### src/rtl/traffic_light_pkg.sv
// Shared types and constants for the traffic light controller and its monitor.
// Dwell defaults are in 0.5 s clocks.
package traffic_light_pkg;

   typedef enum logic [2:0] {
      PH_P0 = 3'b100,
      PH_P1 = 3'b010,
      PH_P2 = 3'b001
   } ph_code_e;

   typedef enum logic [1:0] {
      IX_P0   = 2'd0,
      IX_P1   = 2'd1,
      IX_P2   = 2'd2,
      IX_NONE = 2'd3
   } ph_idx_e;

   typedef enum logic [1:0] {
      IDLE  = 2'd0,
      SYNC  = 2'd1,
      TRACK = 2'd2
   } mon_state_e;

   localparam int FLT_CODE  = 0;
   localparam int FLT_ORDER = 1;
   localparam int FLT_DWELL = 2;

   localparam int P0_CYC_DEF = 61;
   localparam int P1_CYC_DEF = 7;
   localparam int P2_CYC_DEF = 5;

endpackage

### src/rtl/traffic_phase_decode.sv
// Combinational leds decoder: legality, phase index and successor index.
// Anything other than an exact one-hot code (including X) is invalid.
module traffic_phase_decode
   import traffic_light_pkg::*;
(
   input  logic [2:0] leds,
   output logic       valid,
   output ph_idx_e    idx,
   output ph_idx_e    nxt
);

   always_comb begin
      valid = 1'b1;
      idx   = IX_NONE;
      nxt   = IX_NONE;
      unique case (leds)
         PH_P0: begin
            idx = IX_P0;
            nxt = IX_P1;
         end
         PH_P1: begin
            idx = IX_P1;
            nxt = IX_P2;
         end
         PH_P2: begin
            idx = IX_P2;
            nxt = IX_P0;
         end
         default: valid = 1'b0;
      endcase
   end

endmodule

### src/rtl/traffic_light_monitor.sv
// Passive checker of the controller leds bus: code, phase order and dwell.
// Define TRAFFIC_MON_CYCLE_CNT_EN to add the clean-round counter `cycles`.
module traffic_light_monitor
   import traffic_light_pkg::*;
#(
   parameter int P0_CYC = P0_CYC_DEF,
   parameter int P1_CYC = P1_CYC_DEF,
   parameter int P2_CYC = P2_CYC_DEF,
   parameter int TOL    = 0,
   parameter int CW     = 8
) (
   input  logic          clk,
   input  logic          rst,
   input  logic [2:0]    leds,
   input  logic          fault_clr,
   output logic [1:0]    phase,
   output logic          locked,
   output logic [CW-1:0] dwell,
   output logic [2:0]    fault,
   output logic          fault_pulse
`ifdef TRAFFIC_MON_CYCLE_CNT_EN
   ,
   output logic [15:0]   cycles
`endif
);

   localparam logic [CW-1:0] DW_MAX = '1;

   mon_state_e    state_q, state_d;
   ph_idx_e       ph_q, ph_d;
   ph_idx_e       exp_q, exp_d;
   logic          locked_d;
   logic [CW-1:0] dwell_d, dwell_inc;
   logic [2:0]    fault_d, ev;
   logic          v;
   ph_idx_e       ix, ix_nxt;
   int            p_cyc;

   traffic_phase_decode u_dec (
      .leds  (leds),
      .valid (v),
      .idx   (ix),
      .nxt   (ix_nxt)
   );

   assign phase = ph_q;

   always_comb begin
      unique case (ph_q)
         IX_P0:   p_cyc = P0_CYC;
         IX_P1:   p_cyc = P1_CYC;
         default: p_cyc = P2_CYC;
      endcase
   end

   always_comb begin
      state_d   = state_q;
      ph_d      = ph_q;
      exp_d     = exp_q;
      locked_d  = locked;
      dwell_d   = dwell;
      ev        = '0;
      dwell_inc = (dwell == DW_MAX) ? dwell : dwell + CW'(1);
      unique case (state_q)
         IDLE: begin
            if (v) begin
               state_d = SYNC;
               ph_d    = ix;
               exp_d   = ix_nxt;
               dwell_d = CW'(1);
            end
         end
         default: begin
            if (!v) begin
               ev[FLT_CODE] = 1'b1;
               state_d  = IDLE;
               ph_d     = IX_NONE;
               exp_d    = IX_NONE;
               locked_d = 1'b0;
               dwell_d  = '0;
            end else if (ix == ph_q) begin
               dwell_d = dwell_inc;
               // edge on the limit, so saturation cannot re-flag
               if (state_q == TRACK &&
                   int'(dwell_inc) == p_cyc + TOL + 1 &&
                   dwell != dwell_inc)
                  ev[FLT_DWELL] = 1'b1;
            end else if (ix == exp_q) begin
               if (state_q == TRACK &&
                   int'(dwell) < p_cyc - TOL)
                  ev[FLT_DWELL] = 1'b1;
               state_d  = TRACK;
               locked_d = 1'b1;
               ph_d     = ix;
               exp_d    = ix_nxt;
               dwell_d  = CW'(1);
            end else begin
               ev[FLT_ORDER] = 1'b1;
               state_d  = SYNC;
               locked_d = 1'b0;
               ph_d     = ix;
               exp_d    = ix_nxt;
               dwell_d  = CW'(1);
            end
         end
      endcase
      fault_d = (fault_clr ? 3'b000 : fault) | ev;
   end

   always_ff @(posedge clk) begin
      if (!rst) begin
         state_q     <= IDLE;
         ph_q        <= IX_NONE;
         exp_q       <= IX_NONE;
         locked      <= 1'b0;
         dwell       <= '0;
         fault       <= '0;
         fault_pulse <= 1'b0;
      end else begin
         state_q     <= state_d;
         ph_q        <= ph_d;
         exp_q       <= exp_d;
         locked      <= locked_d;
         dwell       <= dwell_d;
         fault       <= fault_d;
         fault_pulse <= |ev;
      end
   end

`ifdef TRAFFIC_MON_CYCLE_CNT_EN
   logic [15:0] cyc_q, cyc_d;
   logic        clean_q, clean_d;

   assign cycles = cyc_q;

   // a round counts only if it started on a locked entry into P0
   always_comb begin
      cyc_d   = cyc_q;
      clean_d = clean_q;
      if (|ev || !locked_d) begin
         cyc_d   = '0;
         clean_d = 1'b0;
      end else if (ph_d == IX_P0 && ph_q != IX_P0) begin
         if (state_q == TRACK && clean_q &&
             cyc_q != 16'hFFFF)
            cyc_d = cyc_q + 16'd1;
         clean_d = 1'b1;
      end
   end

   always_ff @(posedge clk) begin
      if (!rst) begin
         cyc_q   <= '0;
         clean_q <= 1'b0;
      end else begin
         cyc_q   <= cyc_d;
         clean_q <= clean_d;
      end
   end
`endif

endmodule
### config.mk
export PLATFORM = ihp-sg13g2
export DESIGN_NAME = traffic_light_monitor
export DESIGN_NICKNAME = d
export VERILOG_FILES = /design/src/rtl/traffic_light_pkg.sv /design/src/rtl/traffic_phase_decode.sv /design/src/rtl/traffic_light_monitor.sv
export SDC_FILE = /design/constraint.sdc
export NUM_CORES = 1
export LEC_CHECK = 0
export BUFFER_PORTS_ARGS = -buffer_cell sg13g2_buf_2
export CAP_MARGIN = 20
export CELL_PAD_IN_SITES_DETAIL_PLACEMENT = 1
export CELL_PAD_IN_SITES_GLOBAL_PLACEMENT = 1
export CORE_ASPECT_RATIO = 1.2
export CORE_UTILIZATION = 36
export DETAILED_ROUTE_END_ITERATION = 12
export GPL_TIMING_DRIVEN = 0
export PLACE_DENSITY = 0.67
export SLEW_MARGIN = 20
export SYNTH_ARGS = -nofsm -noshare
export SYNTH_HDL_FRONTEND = slang
export SYNTH_SLANG_ARGS = --single-unit
### constraint.sdc
create_clock -name clk -period 2.81 [get_ports clk]
set_input_delay 0.281 -clock clk [delete_from_list [all_inputs] [get_ports clk]]
set_output_delay 0.281 -clock clk [all_outputs]
set_load 0.005 [all_outputs]
### ihp-sg13g2_excerpts/config.mk
# Some lines of ihp-sg13g2/config.mk
# A value set with ?= is a default, which the design's own settings replace.
export DONT_USE_CELLS += \
sg13g2_lgcp_1 \
sg13g2_sighold \
sg13g2_slgcp_1 \
sg13g2_dfrbp_2
export IO_PLACER_V ?= Metal2
export IO_PLACER_H ?= Metal3
export MIN_ROUTING_LAYER    ?= Metal2
export MAX_ROUTING_LAYER    ?= Metal5
### ihp-sg13g2_excerpts/tech.lef
# Some lines of ihp-sg13g2/lef/sg13g2_tech.lef
LAYER Metal1
  TYPE ROUTING ;
  DIRECTION HORIZONTAL ;
  PITCH 0.42 ;
  WIDTH 0.16 ;
END Metal1
LAYER Metal2
  TYPE ROUTING ;
  DIRECTION VERTICAL ;
  PITCH 0.48 ;
  WIDTH 0.20 ;
END Metal2
LAYER Metal3
  TYPE ROUTING ;
  DIRECTION HORIZONTAL ;
  PITCH 0.42 ;
  WIDTH 0.20 ;
END Metal3
LAYER Metal4
  TYPE ROUTING ;
  DIRECTION VERTICAL ;
  PITCH 0.48 ;
  WIDTH 0.20 ;
END Metal4
LAYER Metal5
  TYPE ROUTING ;
  DIRECTION HORIZONTAL ;
  PITCH 0.42 ;
  WIDTH 0.20 ;
END Metal5
# Some lines of ihp-sg13g2/lef/sg13g2_stdcell.lef
SITE CoreSite
  CLASS CORE ;
  SIZE 0.48 BY 3.78 ;
END CoreSite
### ihp-sg13g2_excerpts/setRC.tcl
# Some lines of ihp-sg13g2/setRC.tcl
# kohm/um and pF/um, for estimates until the routed wires are extracted.
set_layer_rc -layer Metal2 -resistance 2.53519E-03 -capacitance 1.69121E-04
set_layer_rc -layer Metal3 -resistance 1.54329E-03 -capacitance 1.82832E-04
set_layer_rc -layer Metal4 -resistance 6.31424E-04 -capacitance 1.66454E-04
set_layer_rc -layer Metal5 -resistance 6.84051E-04 -capacitance 8.57431E-05
set_wire_rc -signal -resistance 2.07259E-03 -capacitance 1.73072E-04
set_wire_rc -clock -resistance 2.48603E-03 -capacitance 1.44812E-04
### ihp-sg13g2_excerpts/cells.lib
/* An excerpt, not the whole library; the values are those that the flow read. Cells: for some kinds
   of gate, the type with the most instances after synthesis of run 1. It also covers part of the
   worst setup path after synthesis of run 1. Some of that path's arcs have their delay table, with
   only the index points near the path's slews and loads. Other cells, attributes and tables are
   omitted. */
/* ihp-sg13g2/lib/sg13g2_stdcell_typ_1p20V_25C.lib */
library (sg13g2_stdcell_typ_1p20V_25C) {
  delay_model : table_lookup;
  capacitive_load_unit (1,pf);
  leakage_power_unit : "1pW";
  time_unit : "1ns";
  voltage_unit : "1V";
  input_threshold_pct_fall : 50;
  input_threshold_pct_rise : 50;
  nom_temperature : 25;
  nom_voltage : 1.2;
  output_threshold_pct_fall : 50;
  output_threshold_pct_rise : 50;
  slew_lower_threshold_pct_fall : 20;
  slew_lower_threshold_pct_rise : 20;
  slew_upper_threshold_pct_fall : 80;
  slew_upper_threshold_pct_rise : 80;
  operating_conditions (sg13g2_stdcell_typ_1p20V_25C) {
    process : 1;
    temperature : 25;
    voltage : 1.2;
  }
  lu_table_template (TIMING_DELAY_7x7ds1) {
    variable_1 : input_net_transition;
    variable_2 : total_output_net_capacitance;
  }
  cell (sg13g2_a21oi_1) {
    area : 9.072;
    cell_leakage_power : 114.477;
    pin (Y) {
      direction : "output";
      function : "!((A1*A2)+B1)";
      timing () {
        related_pin : "A2";
        timing_sense : negative_unate;
        timing_type : combinational;
        cell_fall (TIMING_DELAY_7x7ds1) {
          index_1 ("0.0186, 0.0966");
          index_2 ("0.001, 0.0234, 0.039");
          values ( \
            "0.0437264, 0.138243, 0.202253", \
            "0.0725252, 0.175583, 0.240124" \
          );
        }
      }
    }
    pin (A1) {
      direction : "input";
      capacitance : 0.00301392;
    }
    pin (A2) {
      direction : "input";
      capacitance : 0.00304949;
    }
    pin (B1) {
      direction : "input";
      capacitance : 0.00287829;
    }
  }
  cell (sg13g2_a21oi_2) {
    area : 14.5152;
    pin (Y) {
      direction : "output";
      function : "!((A1*A2)+B1)";
      timing () {
        related_pin : "A2";
        timing_sense : negative_unate;
        timing_type : combinational;
        cell_fall (TIMING_DELAY_7x7ds1) {
          index_1 ("0.174, 0.3294");
          index_2 ("0.001, 0.0468");
          values ( \
            "0.0866366, 0.20758", \
            "0.11129, 0.26087" \
          );
        }
      }
    }
    pin (A1) {
      direction : "input";
      capacitance : 0.00581304;
    }
    pin (A2) {
      direction : "input";
      capacitance : 0.00608028;
    }
    pin (B1) {
      direction : "input";
      capacitance : 0.00564011;
    }
  }
  cell (sg13g2_buf_8) {
    area : 23.5872;
    pin (X) {
      direction : "output";
      function : "A";
      timing () {
        related_pin : "A";
        timing_sense : positive_unate;
        timing_type : combinational;
        cell_fall (TIMING_DELAY_7x7ds1) {
          index_1 ("0.0966, 0.174");
          index_2 ("0.001, 0.1872");
          values ( \
            "0.100198, 0.166951", \
            "0.124937, 0.193854" \
          );
        }
      }
    }
    pin (A) {
      direction : "input";
      capacitance : 0.00856578;
    }
  }
  cell (sg13g2_dfrbpq_1) {
    area : 48.9888;
    cell_leakage_power : 510.516;
    pin (Q) {
      direction : "output";
      function : "IQ";
    }
    pin (CLK) {
      direction : "input";
      capacitance : 0.00276968;
    }
    pin (D) {
      direction : "input";
      capacitance : 0.00141962;
    }
    pin (RESET_B) {
      direction : "input";
      capacitance : 0.00508666;
    }
    ff (IQ,IQN) {
      clear : "RESET_B'";
      clocked_on : "CLK";
      next_state : "D";
    }
  }
  cell (sg13g2_nand2_1) {
    area : 7.2576;
    cell_leakage_power : 81.2456;
    pin (Y) {
      direction : "output";
      function : "!(A*B)";
    }
    pin (A) {
      direction : "input";
      capacitance : 0.00288593;
    }
    pin (B) {
      direction : "input";
      capacitance : 0.00297812;
    }
  }
  cell (sg13g2_nor2_1) {
    area : 7.2576;
    cell_leakage_power : 82.9235;
    pin (Y) {
      direction : "output";
      function : "!(A+B)";
    }
    pin (A) {
      direction : "input";
      capacitance : 0.00304068;
    }
    pin (B) {
      direction : "input";
      capacitance : 0.00291906;
    }
  }
  cell (sg13g2_o21ai_1) {
    area : 9.072;
    cell_leakage_power : 126.64;
    pin (Y) {
      direction : "output";
      function : "!((A1+A2)*B1)";
      timing () {
        related_pin : "A1";
        timing_sense : negative_unate;
        timing_type : combinational;
        cell_rise (TIMING_DELAY_7x7ds1) {
          index_1 ("0.0186, 0.0966");
          index_2 ("0.001, 0.0234");
          values ( \
            "0.0668415, 0.223627", \
            "0.0953483, 0.256032" \
          );
        }
      }
    }
    pin (A1) {
      direction : "input";
      capacitance : 0.00337155;
    }
    pin (A2) {
      direction : "input";
      capacitance : 0.0033406;
    }
    pin (B1) {
      direction : "input";
      capacitance : 0.00320963;
    }
  }
}
=== Yosys cells after proc, flatten, opt, wreduce, memory -nomap -nowiden ===
Index checks and enable logic that the tools add are counted.

* Output and inout bits: 15
* Memory bits (read-only): 0
* Memories: 0
* Latch bits: 0
* Bits in writable memories: 0
* Input port bits: 6
* Bits in registers: 19

* Multiplexer cells: 35
* Multipliers: 0
* $lt $le $gt $ge: 1
* Add/subtract/negate cells: 2
* Reduce and logical (&&, ||, !) cells: 9
* Divide/modulo/power cells: 0
* Equality and inequality tests: 13
* Shift-type cells: 0
* Bitwise gates (word level): 2

{| class="wikitable"
|+ Operators by type and width
! cell !! number
|-
| $mux W8 || 5
|-
| $add A32 B2 Y32 const B || 1
|-
| $eq A9 B32 Y1 || 1
|-
| $lt A9 B32 Y1 || 1
|-
| $mux W2 || 14
|-
| $pmux W2 S3 || 2
|-
| $pmux W6 S2 || 1
|-
| $mux W1 || 11
|-
| $add A8 B1 Y8 const B || 1
|-
| $eq A8 B8 Y1 const B || 1
|-
| $ne A8 B8 Y1 || 1
|-
| $mux W3 || 2
|-
| $reduce_or A3 Y1 || 2
|-
| $eq A2 B2 Y1 || 2
|-
| $logic_not A2 Y1 || 2
|-
| $ne A2 B2 Y1 const B || 2
|-
| $reduce_and A2 Y1 || 2
|-
| $eq A3 B1 Y1 const B || 1
|-
| $eq A3 B2 Y1 const B || 1
|-
| $eq A3 B3 Y1 const B || 1
|-
| $logic_and A1 B1 Y1 || 3
|-
| $ne A3 B2 Y1 const B || 1
|-
| $or A3 B3 Y3 || 1
|-
| $eq A2 B1 Y1 const B || 1
|-
| other kinds (2) || 2
|}

=== Depth between registers and ports, before layout ===
Gate-level depths: netlist of run 1.

* Depth in word-level cells: 11
* Gate-level depth with buffers: 8
* Depth with buffers taken out: 6

=== By module ===
A second synthesis of run 1 with hierarchy kept.

* Cell total of the unflattened synthesis: 161
* Area total of the unflattened synthesis: 2336.5 um^2

{| class="wikitable"
|+ By module, submodules not included
! module !! times used !! cells an instance !! area each (um^2) !! seq. area each (um^2)
|-
| traffic_light_monitor || 1 || 152 || 2233.1 || 930.8
|-
| traffic_phase_decode || 1 || 9 || 103.4 || 0.0
|}

=== Worst setup path before layout of run 1 ===
Ideal clock, no wire load.

* Path kind: input -> register
* From: input port leds[2]
* To: register dwell[4]
* Required time: 2684 ps
* Data arrival time: 1101 ps
* Setup time: 126 ps
* Setup slack: 1583 ps
* Cell stages on the path: 7
* Buffers on the path: 1
* Cells stage by stage: o21ai_1 a21oi_1 o21ai_1 a21oi_2 buf_8 a22oi_1 a21oi_1

* Word-level cells in the longest chain between the ends: 6

{| class="wikitable"
|+ Ends and longest elaborated chain
! element !! RTL line !! RTL
|-
| from (decl) || traffic_light_monitor.sv:14 || <nowiki>input logic [2:0] leds,</nowiki>
|-
| $eq A3 B1 Y1, or another cell as far along || traffic_phase_decode.sv:16 || <nowiki>unique case (leds)</nowiki>
|-
| $pmux W2 S3 || traffic_phase_decode.sv:16 ||
|-
| $eq A2 B2 Y1 || traffic_light_monitor.sv:81 || <nowiki>end else if (ix == ph_q) begin</nowiki>
|-
| $mux W8 || traffic_light_monitor.sv:81 ||
|-
| $mux W8 || traffic_light_monitor.sv:74 || <nowiki>if (!v) begin</nowiki>
|-
| $mux W8 || traffic_light_monitor.sv:64 || <nowiki>unique case (state_q)</nowiki>
|-
| to (signal assigned) || traffic_light_monitor.sv:124 || <nowiki>dwell <= dwell_d;</nowiki>
|-
| to (decl) || traffic_light_monitor.sv:18 || <nowiki>output logic [CW-1:0] dwell,</nowiki>
|}

Parallel ways exist; a longest one is shown, timed or not.
A chain may end at the register's enable or synchronous reset.

=== Final worst setup path of run 1 ===
* From: input port leds[2]
* To: register dwell[5]

Same word-level chain as after synthesis.

=== Use of the excerpt's cells after synthesis of run 1 ===
{| class="wikitable"
|+ Instances and area
! cell !! number !! area (um^2)
|-
| a21oi_1 || 22 || 199.6
|-
| o21ai_1 || 21 || 190.5
|-
| dfrbpq_1 || 18 || 881.8
|-
| nor2_1 || 15 || 108.9
|-
| nand2_1 || 13 || 94.3
|-
| buf_8 || 3 || 70.8
|-
| a21oi_2 || 1 || 14.5
|-
| types not in the excerpt (22) || 106 || 1050.2
|-
| total || 199 || 2610.6
|}

=== Slew, load and delay along the worst setup path after synthesis of run 1 ===
Ideal clock, no wire load.

* Path kind: input -> register
* Input arrival: 0.2810 ns

{| class="wikitable"
|+ Arcs
! cell !! timing arc !! edges !! input transition (ns) !! output load (pF) !! cell delay (ns)
|-
| o21ai_1 || A1 to Y || fall to rise || 0.0000 || 0.0118 || 0.1349
|-
| a21oi_1 || A1 to Y || rise to fall || 0.1495 || 0.0033 || 0.0934
|-
| o21ai_1 || A1 to Y || fall to rise || 0.0624 || 0.0180 || 0.2038
|-
| a21oi_2 || A2 to Y || rise to fall || 0.2117 || 0.0207 || 0.1477
|-
| buf_8 || A to X || fall to fall || 0.0992 || 0.0303 || 0.1116
|-
| a22oi_1 || B2 to Y || fall to rise || 0.0295 || 0.0031 || 0.0652
|-
| a21oi_1 || A2 to Y || rise to fall || 0.0673 || 0.0014 || 0.0636
|}

* Data arrival time: 1.1012 ns
* Required time: 2.6840 ns
* Setup slack: 1.5828 ns

==> impl_metrics.yaml, run 1 <==
clock_tree:
  numCtsBuffers: 5
  cts_tree: "done"
  clkSinkCount: 18
  cts_max_path_buffers: 2
  clk_latency_ps: 190
  postCtsHoldBufs: 0
  cts_setup_buffers: 0
  clkSlewWorstSetupHoldPaths_ps: 40
  h-tree-depth: 2
  cts_root_buffer: "buf_4"
  ctsResizeCount: 0
route:
  num_vias: 1563
  dr.pass1.iters: 4
  routed_wl_mm: 6.333
  drt-initial-drc-count: 90
  route.detailed.drc: 0
  antenna_left: 0
  via_per_inst: 6.129
  detail_route.wl_per_cell_um: 24.84
layout:
  drive_gt1_share_pct: 13.73
  antenna_cells: 0
  n_fill_cell: 548
  fin_nets: 261
  area_delta_synth_final_pct: 18.21
  multiInputGateArea_mm2: 0.001504
  fin_util_pct: 44.02
  regArea_um2: 881.8
timing:
  rsz0062_at_grt: "no"
  report.final.hold_viol_count: 0
  finalClockSkew_ps: 6.145
  fanout_violations: 0
  fin_crit_ps: 1721
  relSlewSlack_pct: 80.51
  tns_ps: 0
  finalSetupViolCount: 0
  period_share_pct: 61.25
  fmax_ghz: 0.5810
  drv_slew: 0
  setup_ws_ps: 1089
  worst_pin_slew_ps: 488.8
global_routing:
  grt_pass1_wl_mm: 10.29
  grtUsageTotal_pct: 6.520
  antenna_found_initial: 0
  grt_max_degree: 9
  first_global_vias: 1581
  grt_overflow: 0
pwr:
  cellPowerDensity_mw_per_mm2: 188.7
  power.share.switching_pct: 21.75
  switching_power_w: 0.0001267
  cellLeakagePower_nw: 231.7
  combPwrFrac_pct: 15.8
  p_clk_share_pct: 22.8
  ir_worst_vdd_uv: 1307
  p_seq_share_pct: 61.4
  p_int_w: 0.0004555
worst_hold_path:
  hp-class: "in2reg"
place:
  hpwl_mm: 5.064
  place.gp.congestion: 0.4630
  dp_slack_ps: 875.9
  io_buffers: 20
synth:
  syn_area_mm2: 0.002611
  yosys.cell_types.count: 29
  ys_ff_latch: 18
  synth_warnings: 1
  synth_flop_cell: "dfrbpq_1"
  ys_seq_area_share_pct: 33.78
  synthCells: 199
  synthTopCellsByArea: "dfrbpq_1 34%, a21oi_1 7.6%, o21ai_1 7.3%, nor2_1 4.2%, a22oi_1 3.7%"
  avgSynthCellArea_um2: 13.12
  yosys.area.top_type_share_pct: 33.78
  yosys.area.top_type: "dfrbpq_1"
floorplanning:
  well_tap_count: 0
  io-pin-count: 21
  die_w_um: 112.7
  coreArea_mm2: 0.007011
  initial_utilization_pct: 37.24
  rows: 24
  die_y_um: 128.3
  die_area_mm2: 0.01446
setup_path:
  critical_path.most_common_cell: "buf_1"
  path_buf_inv: 5
  arrival_ps: 1780
  cp-end-kind: "flip-flop"
  start_kind: "input pin"
  path_cells: "buf_2, buf_4, buf_1, nor2_1, a22oi_1, a21o_1, a21oi_2, buf_8, buf_1, a21oi_1, nor3_1"
  slowest_delay_ps: 210
  worst-endpoint-required_ps: 2870
  critical_path.top_delay_family: "buffers and inverters"
  critPathMaxFanout: 8
  timing.setup.critical_path_class: "in2reg"
  cp_slowest_cell: "nor2_1"
outcome:
  status: "finished, final reports clean"
job:
  drv_cap: 0
[state kept, by name, indices dropped and copies added (netlist names)]
name / count
fault_pulse: 1
fault: 3
state_q: 2
exp_q: 1
dwell: 8
locked: 1
phase: 2
[logic make-up (layout without fill, tap and decap cells)]
family	Yosys count	after routing	share of synthesized area (%)
DFF	18	18	33.78
and+or+nand+nor	94	94	32.32
buffers and inverters	22	61	8.340
xor gates and xnor gates	2	2	1.112
muxes	2	2	1.390
AOI/OAI and AO/OA	60	60	22.78
other	1	18	0.2780
[per-stage QoR]
| stage | hold slack [ps] | cell area [um2] | cells | power (W) |
|---|---|---|---|---|
| floorplan | 278.5 | 2734 | 216 | 0.0004213 |
| global placement | 293.4 | 2916 | 236 | 0.0004469 |
| detailed placement | 303.6 | 3003 | 248 | 0.0004528 |
| CTS | 300.1 | 3086 | 255 | 0.0005897 |
| global route | 306.0 | 3086 | 255 | 0.0006114 |
| finish | 304.5 | 3086 | 255 | 0.0005824 |
[final timing paths]
check	startpoint	endpoint	slack (ps)	cells after the start
setup / recovery	leds[2]	dwell[5]$_SDFFE_PN0P_	1090	11
hold / removal	rst	phase[0]$_SDFFE_PN1P_	300	2
setup reg to reg	phase[1]$_SDFFE_PN1P_	dwell[5]$_SDFFE_PN0P_	1100	10
hold reg to reg	fault[2]$_SDFF_PN0_	fault[2]$_SDFF_PN0_	310	2
[placed cells by master, fill, tap and decap left out]
cell type	Yosys	final
nor4_1	2	2
buf_2	4	24
and3_1	1	1
buf_4	2	7
nor3_1	10	10
o21ai_1	21	21
buf_1	6	18
xor2_1	2	2
a221oi_1	2	2
a21oi_1	22	22
inv_1	7	9
nand3_1	7	7
mux2_1	2	2
a22oi_1	9	9
buf_8	3	3
or3_1	2	2
nand4_1	6	6
tiehi	1	18
nand3b_1	3	3
a21oi_2	1	1
a21o_1	5	5
or2_1	5	5
and2_1	9	9
nand2_1	13	13
and4_1	1	1
nand2b_1	10	10
dfrbpq_1	18	18
nor2b_1	10	10
nor2_1	15	15
[routing by layer]
metal   track usage [%]  wire length [um]
Metal2            18.37              3700
Metal3            8.420              2335
Metal4           0.6729               298
Metal5                0                 0
[cells in the mapped netlist (6+ instances only)]
cell type	number
nand2_1	13
o21ai_1	21
a22oi_1	9
nand4_1	6
nor2b_1	10
inv_1	7
nor2_1	15
nor3_1	10
dfrbpq_1	18
buf_1	6
and2_1	9
nand2b_1	10
nand3_1	7
a21oi_1	22
[layout make-up]
cell class,instances,share of cell area (%)
multi-input combinational,158,48.74
tie,18,4.233
sequential,18,28.57
timing repair buffer,32,8.701
inverter,7,1.235
clock inverter,2,0.3527
clock buffer,5,2.352
buffer,15,5.820
[power by group through the flow]
stage          registers (W)  clock network, W  logic (W)
3_3_place_gp        0.000361                 0  0.0000854
3_5_place_dp        0.000362                 0  0.0000911
2_1_floorplan       0.000360                 0  0.0000610
4_1_cts             0.000357          0.000141  0.0000916
6_report            0.000358          0.000133  0.0000920
5_1_grt             0.000358          0.000151   0.000103
Power figures use the tool's default switching activity.
==> run 2: changes to the inputs <==
Clock period 2.81 ns to 1.7 ns, I/O delays scaled along.
==> impl_metrics.yaml, run 2 (synthesized netlist as in run 1, its figures left out) <==
outcome:
  status: "finished, final reports clean"
timing:
  period_share_pct: 88.69
  fanout_violations: 0
  report.final.hold_viol_count: 0
  fmax_ghz: 0.6633
  finalSetupViolCount: 0
  fin_crit_ps: 1508
  drv_slew: 0
  worst_pin_slew_ps: 341.1
  rsz0062_at_grt: "no"
  hold_ws_ps: 187.5
  finalClockSkew_ps: 6.330
  relSlewSlack_pct: 86.40
  tns_ps: 0
route:
  routed_wl_mm: 6.380
  route.detailed.drc: 0
  drt-initial-drc-count: 66
  antenna_left: 0
  dr.pass1.iters: 4
  num_vias: 1544
  detail_route.wl_per_cell_um: 24.73
  via_per_inst: 5.984
pwr:
  power.share.switching_pct: 21.85
  p_int_w: 0.0007556
  switching_power_w: 0.0002113
  ir_worst_vdd_uv: 2297
  cellLeakagePower_nw: 228.4
  p_seq_share_pct: 61.1
  cellPowerDensity_mw_per_mm2: 309.4
  p_clk_share_pct: 22.8
  power.total_w: 0.0009671
  combPwrFrac_pct: 16.1
layout:
  multiInputGateArea_mm2: 0.001519
  fin_cells: 258
  final_common_cell: "buf_2"
  drive_gt1_share_pct: 15.12
  reg.largest.list: "dwell x8, fault x3"
  regArea_um2: 881.8
  largest-register: "dwell"
  n_fill_cell: 550
  area_delta_synth_final_pct: 19.74
  layout.cells.most_common_list: "26 x buf_2, 22 x a21oi_1, 21 x o21ai_1, 19 x buf_1"
  antenna_cells: 0
  fin_nets: 264
  largest_register_ffs: 8
setup_path:
  start_kind: "flip-flop"
  critPathMaxFanout: 8
  worst-endpoint-required_ps: 1760
  timing.setup.critical_path_class: "reg2reg"
  path_cells: "buf_2, buf_1, inv_1, a21oi_1, o21ai_1, a21oi_2, buf_8, buf_1, a21oi_1, nor3_1"
  slowest_delay_ps: 240
  arrival_ps: 1570
  cp-end-kind: "flip-flop"
  path_buf_inv: 5
  critical_path.top_delay_family: "buffers and inverters"
  cp_slowest_cell: "dfrbpq_1"
place:
  io_buffers: 20
  place.gp.congestion: 0.4630
  placedCellCount: 248
  hpwl_mm: 5.064
clock_tree:
  h-tree-depth: 2
  cts_tree: "done"
  clkSlewWorstSetupHoldPaths_ps: 50
  numCtsBuffers: 5
  clk_latency_ps: 190
  cts_root_buffer: "buf_4"
  clkSinkCount: 18
  cts_max_path_buffers: 2
  postCtsHoldBufs: 0
global_routing:
  grtUsageTotal_pct: 6.549
  grt_overflow: 0
  antenna_found_initial: 0
  grt_max_degree: 9
  first_global_vias: 1589
  grt_pass1_wl_mm: 10.32
floorplanning:
  die_y_um: 128.3
  io-pin-count: 21
  initial_utilization_pct: 37.24
  rows: 24
  die_area_mm2: 0.01446
  die_w_um: 112.7
  well_tap_count: 0
  coreArea_mm2: 0.007011
job:
  drv_cap: 0
worst_hold_path:
  hp-class: "in2reg"
==> run 2: changes by cell type in the layout (fill, tap and decap cells not counted), sizes merged <==
| cell | previous run | this run |
|---|---|---|
| buf | 52 | 55 |
==> run 2: through the flow <==
stage	worst slack (ps)	cell area [um2]	utilization, %
floorplan	495.2	2734	-
global placement	263.0	2916	41.59
CTS	88.42	3094	44.13
detailed placement	-123.1	3003	42.83
finish	192.3	3126	44.59
global route	8.723	3126	44.59
==> run 2: metal layers <==
metal / routed length (um) / up-vias / track usage [%]
Metal5: 0 / - / 0
Metal2: 3741 / 695 / 18.41
Metal4: 300 / 0 / 0.7066
Metal1: - / 818 / -
Metal3: 2339 / 31 / 8.470
==> run 2: worst paths after layout <==
kind	cells past startpoint	slack, ps	from	end
worst max-delay path	10	190	phase[1]$_SDFFE_PN1P_	dwell[5]$_SDFFE_PN0P_
worst min-delay path	2	190	rst	phase[0]$_SDFFE_PN1P_
worst max register to register	10	190	phase[1]$_SDFFE_PN1P_	dwell[5]$_SDFFE_PN0P_
worst min register to register	2	310	fault[2]$_SDFF_PN0_	fault[2]$_SDFF_PN0_
==> run 2: layout make-up <==
class,instances,share of cell area (%)
flip-flops and latches,18,28.21
tie cells,18,4.179
clock inverters,2,0.3482
plain buffers,15,5.746
clock buffers,5,2.322
multi-input cells,158,48.58
repair buffers,35,9.402
inverters,7,1.219
==> run 2: what timing repair did <==
action | in CTS | in global routing
endpoints found under the setup margin | 5 | 10
endpoints found under the hold margin | 0 | 0
setup buffers | 1 | 2
pin swaps | 1 | 2
gates resized for setup | 0 | 3
==> run 2: power by group through the flow <==
stage | clock network (W) | logic, W | registers, W
2_1_floorplan | 0 | 0.000101 | 0.000595
3_3_place_gp | 0 | 0.000141 | 0.000597
3_5_place_dp | 0 | 0.000150 | 0.000598
4_1_cts | 0.000233 | 0.000152 | 0.000591
5_1_grt | 0.000249 | 0.000174 | 0.000592
6_report | 0.000221 | 0.000155 | 0.000591
==> run 3: changes to the inputs <==
Settings changed: CORE_UTILIZATION 36 to 45, PLACE_DENSITY 0.67 to not set, PLACE_DENSITY_LB_ADDON set to 0.1.
==> impl_metrics.yaml, run 3 (synthesized netlist as in run 1, its figures left out) <==
outcome:
  status: "finished, final reports clean"
setup_path:
  critPathMaxFanout: 8
  timing.setup.critical_path_class: "reg2reg"
  arrival_ps: 1650
  worst-endpoint-required_ps: 1750
  start_kind: "flip-flop"
  cp-end-kind: "flip-flop"
layout:
  area_delta_synth_final_pct: 20.01
  layout.cells.most_common_list: "26 x buf_2, 22 x buf_1, 22 x a21oi_1, 21 x o21ai_1"
  largest-register: "dwell"
  reg.largest.list: "dwell x8, fault x3"
  fin_nets: 267
  final_common_cell: "buf_2"
  finalInstanceArea_mm2: 0.003133
  largest_register_ffs: 8
  antenna_cells: 0
  drive_gt1_share_pct: 14.18
floorplanning:
  rows: 21
  die_area_mm2: 0.01238
  initial_utilization_pct: 47.59
  io-pin-count: 21
  die_y_um: 118.4
  coreArea_mm2: 0.005487
  well_tap_count: 0
  die_w_um: 104.5
timing:
  fin_crit_ps: 1599
  relSlewSlack_pct: 81.00
  fmax_ghz: 0.6252
  worst_pin_slew_ps: 476.5
  period_share_pct: 94.08
  report.final.hold_viol_count: 0
  fanout_violations: 0
  hold_ws_ps: 189.6
  drv_slew: 0
  finalSetupViolCount: 0
  finalClockSkew_ps: 7.261
  rsz0062_at_grt: "no"
global_routing:
  grt_max_degree: 9
  grtUsageTotal_pct: 7.399
  first_global_vias: 1591
  grt_overflow: 0
  antenna_found_initial: 0
  grt_pass1_wl_mm: 10.09
place:
  hpwl_mm: 4.978
  place.gp.congestion: 0.4743
  dpl_cell_area_mm2: 0.003003
  io_buffers: 20
route:
  num_vias: 1581
  routed_wl_mm: 6.344
  dr.pass1.iters: 4
  antenna_left: 0
  route.detailed.drc: 0
  detail_route.wl_per_cell_um: 24.31
  drt-initial-drc-count: 136
  via_per_inst: 6.057
clock_tree:
  postCtsHoldBufs: 0
  clk_latency_ps: 190
  numCtsBuffers: 5
  h-tree-depth: 2
  cts_tree: "done"
  cts_root_buffer: "buf_4"
  clkSlewWorstSetupHoldPaths_ps: 50
  clkSinkCount: 18
  cts_max_path_buffers: 2
job:
  drv_cap: 0
worst_hold_path:
  hp-class: "in2reg"
pwr:
  cellPowerDensity_mw_per_mm2: 308.6
  cellLeakagePower_nw: 131.3
  ir_worst_vdd_uv: 2574
run 3: stage by stage:
stage	TNS (ps)	cells	utilization, %	total power, W	setup WS (ps)
6_report	0	261	57.11	0.0009670	100.6
5_1_grt	0	261	57.11	0.001012	5.867
4_1_cts	0	255	56.25	0.0009680	1.225
3_5_place_dp	-547.9	248	54.73	0.0007468	-141.8
3_3_place_gp	0	236	53.14	0.0007343	281.1
2_1_floorplan	0	216	-	0.0006964	495.2
run 3: repair_timing:
item	4_1_cts	5_1_grt
setup buffers	0	6
setup endpoints to repair	0	7
endpoints found under the hold margin	0	0
resized for setup	0	2
run 3: final timing paths:
| check | startpoint | endpoint | slack [ps] | cells past startpoint |
|---|---|---|---|---|
| max | phase[1]$_SDFFE_PN1P_ | dwell[4]$_SDFFE_PN0P_ | 100 | 10 |
| min | rst | phase[0]$_SDFFE_PN1P_ | 190 | 2 |
| max reg2reg | phase[1]$_SDFFE_PN1P_ | dwell[4]$_SDFFE_PN0P_ | 100 | 10 |
| min reg2reg | locked$_SDFFE_PN0P_ | locked$_SDFFE_PN0P_ | 310 | 2 |
run 3: cell type report:
cell class / instances / area (um2)
multi-input combinational: 158 / 1504
fill: 425 / 2353
clock buffer: 5 / 72.58
clock inverter: 2 / 10.89
timing repair buffer: 38 / 315.7
inverter: 7 / 38.10
tie: 18 / 130.6
sequential: 18 / 881.8
buffer: 15 / 179.6
run 3: power by group:
part           switching (W)  internal, W  total [W]
combinational      0.0000949    0.0000618   0.000157
sequential        0.00000953     0.000582   0.000591
clock               0.000107     0.000112   0.000219
run 3: routing by layer:
metal | routed length [um] | global-route usage [%]
Metal2 | 3853 | 21.70
Metal3 | 2276 | 9.239
Metal4 | 214 | 0.2737
Metal5 | 0 | 0
run 3: worst max-delay path: stages (launching register included):
cell      delay [ps]
dfrbpq_1         220
buf_2            110
buf_1            150
inv_1             90
a21oi_1          110
o21ai_1          160
a21oi_2          180
buf_8            120
buf_2            120
a22oi_1           90
a21oi_1          120
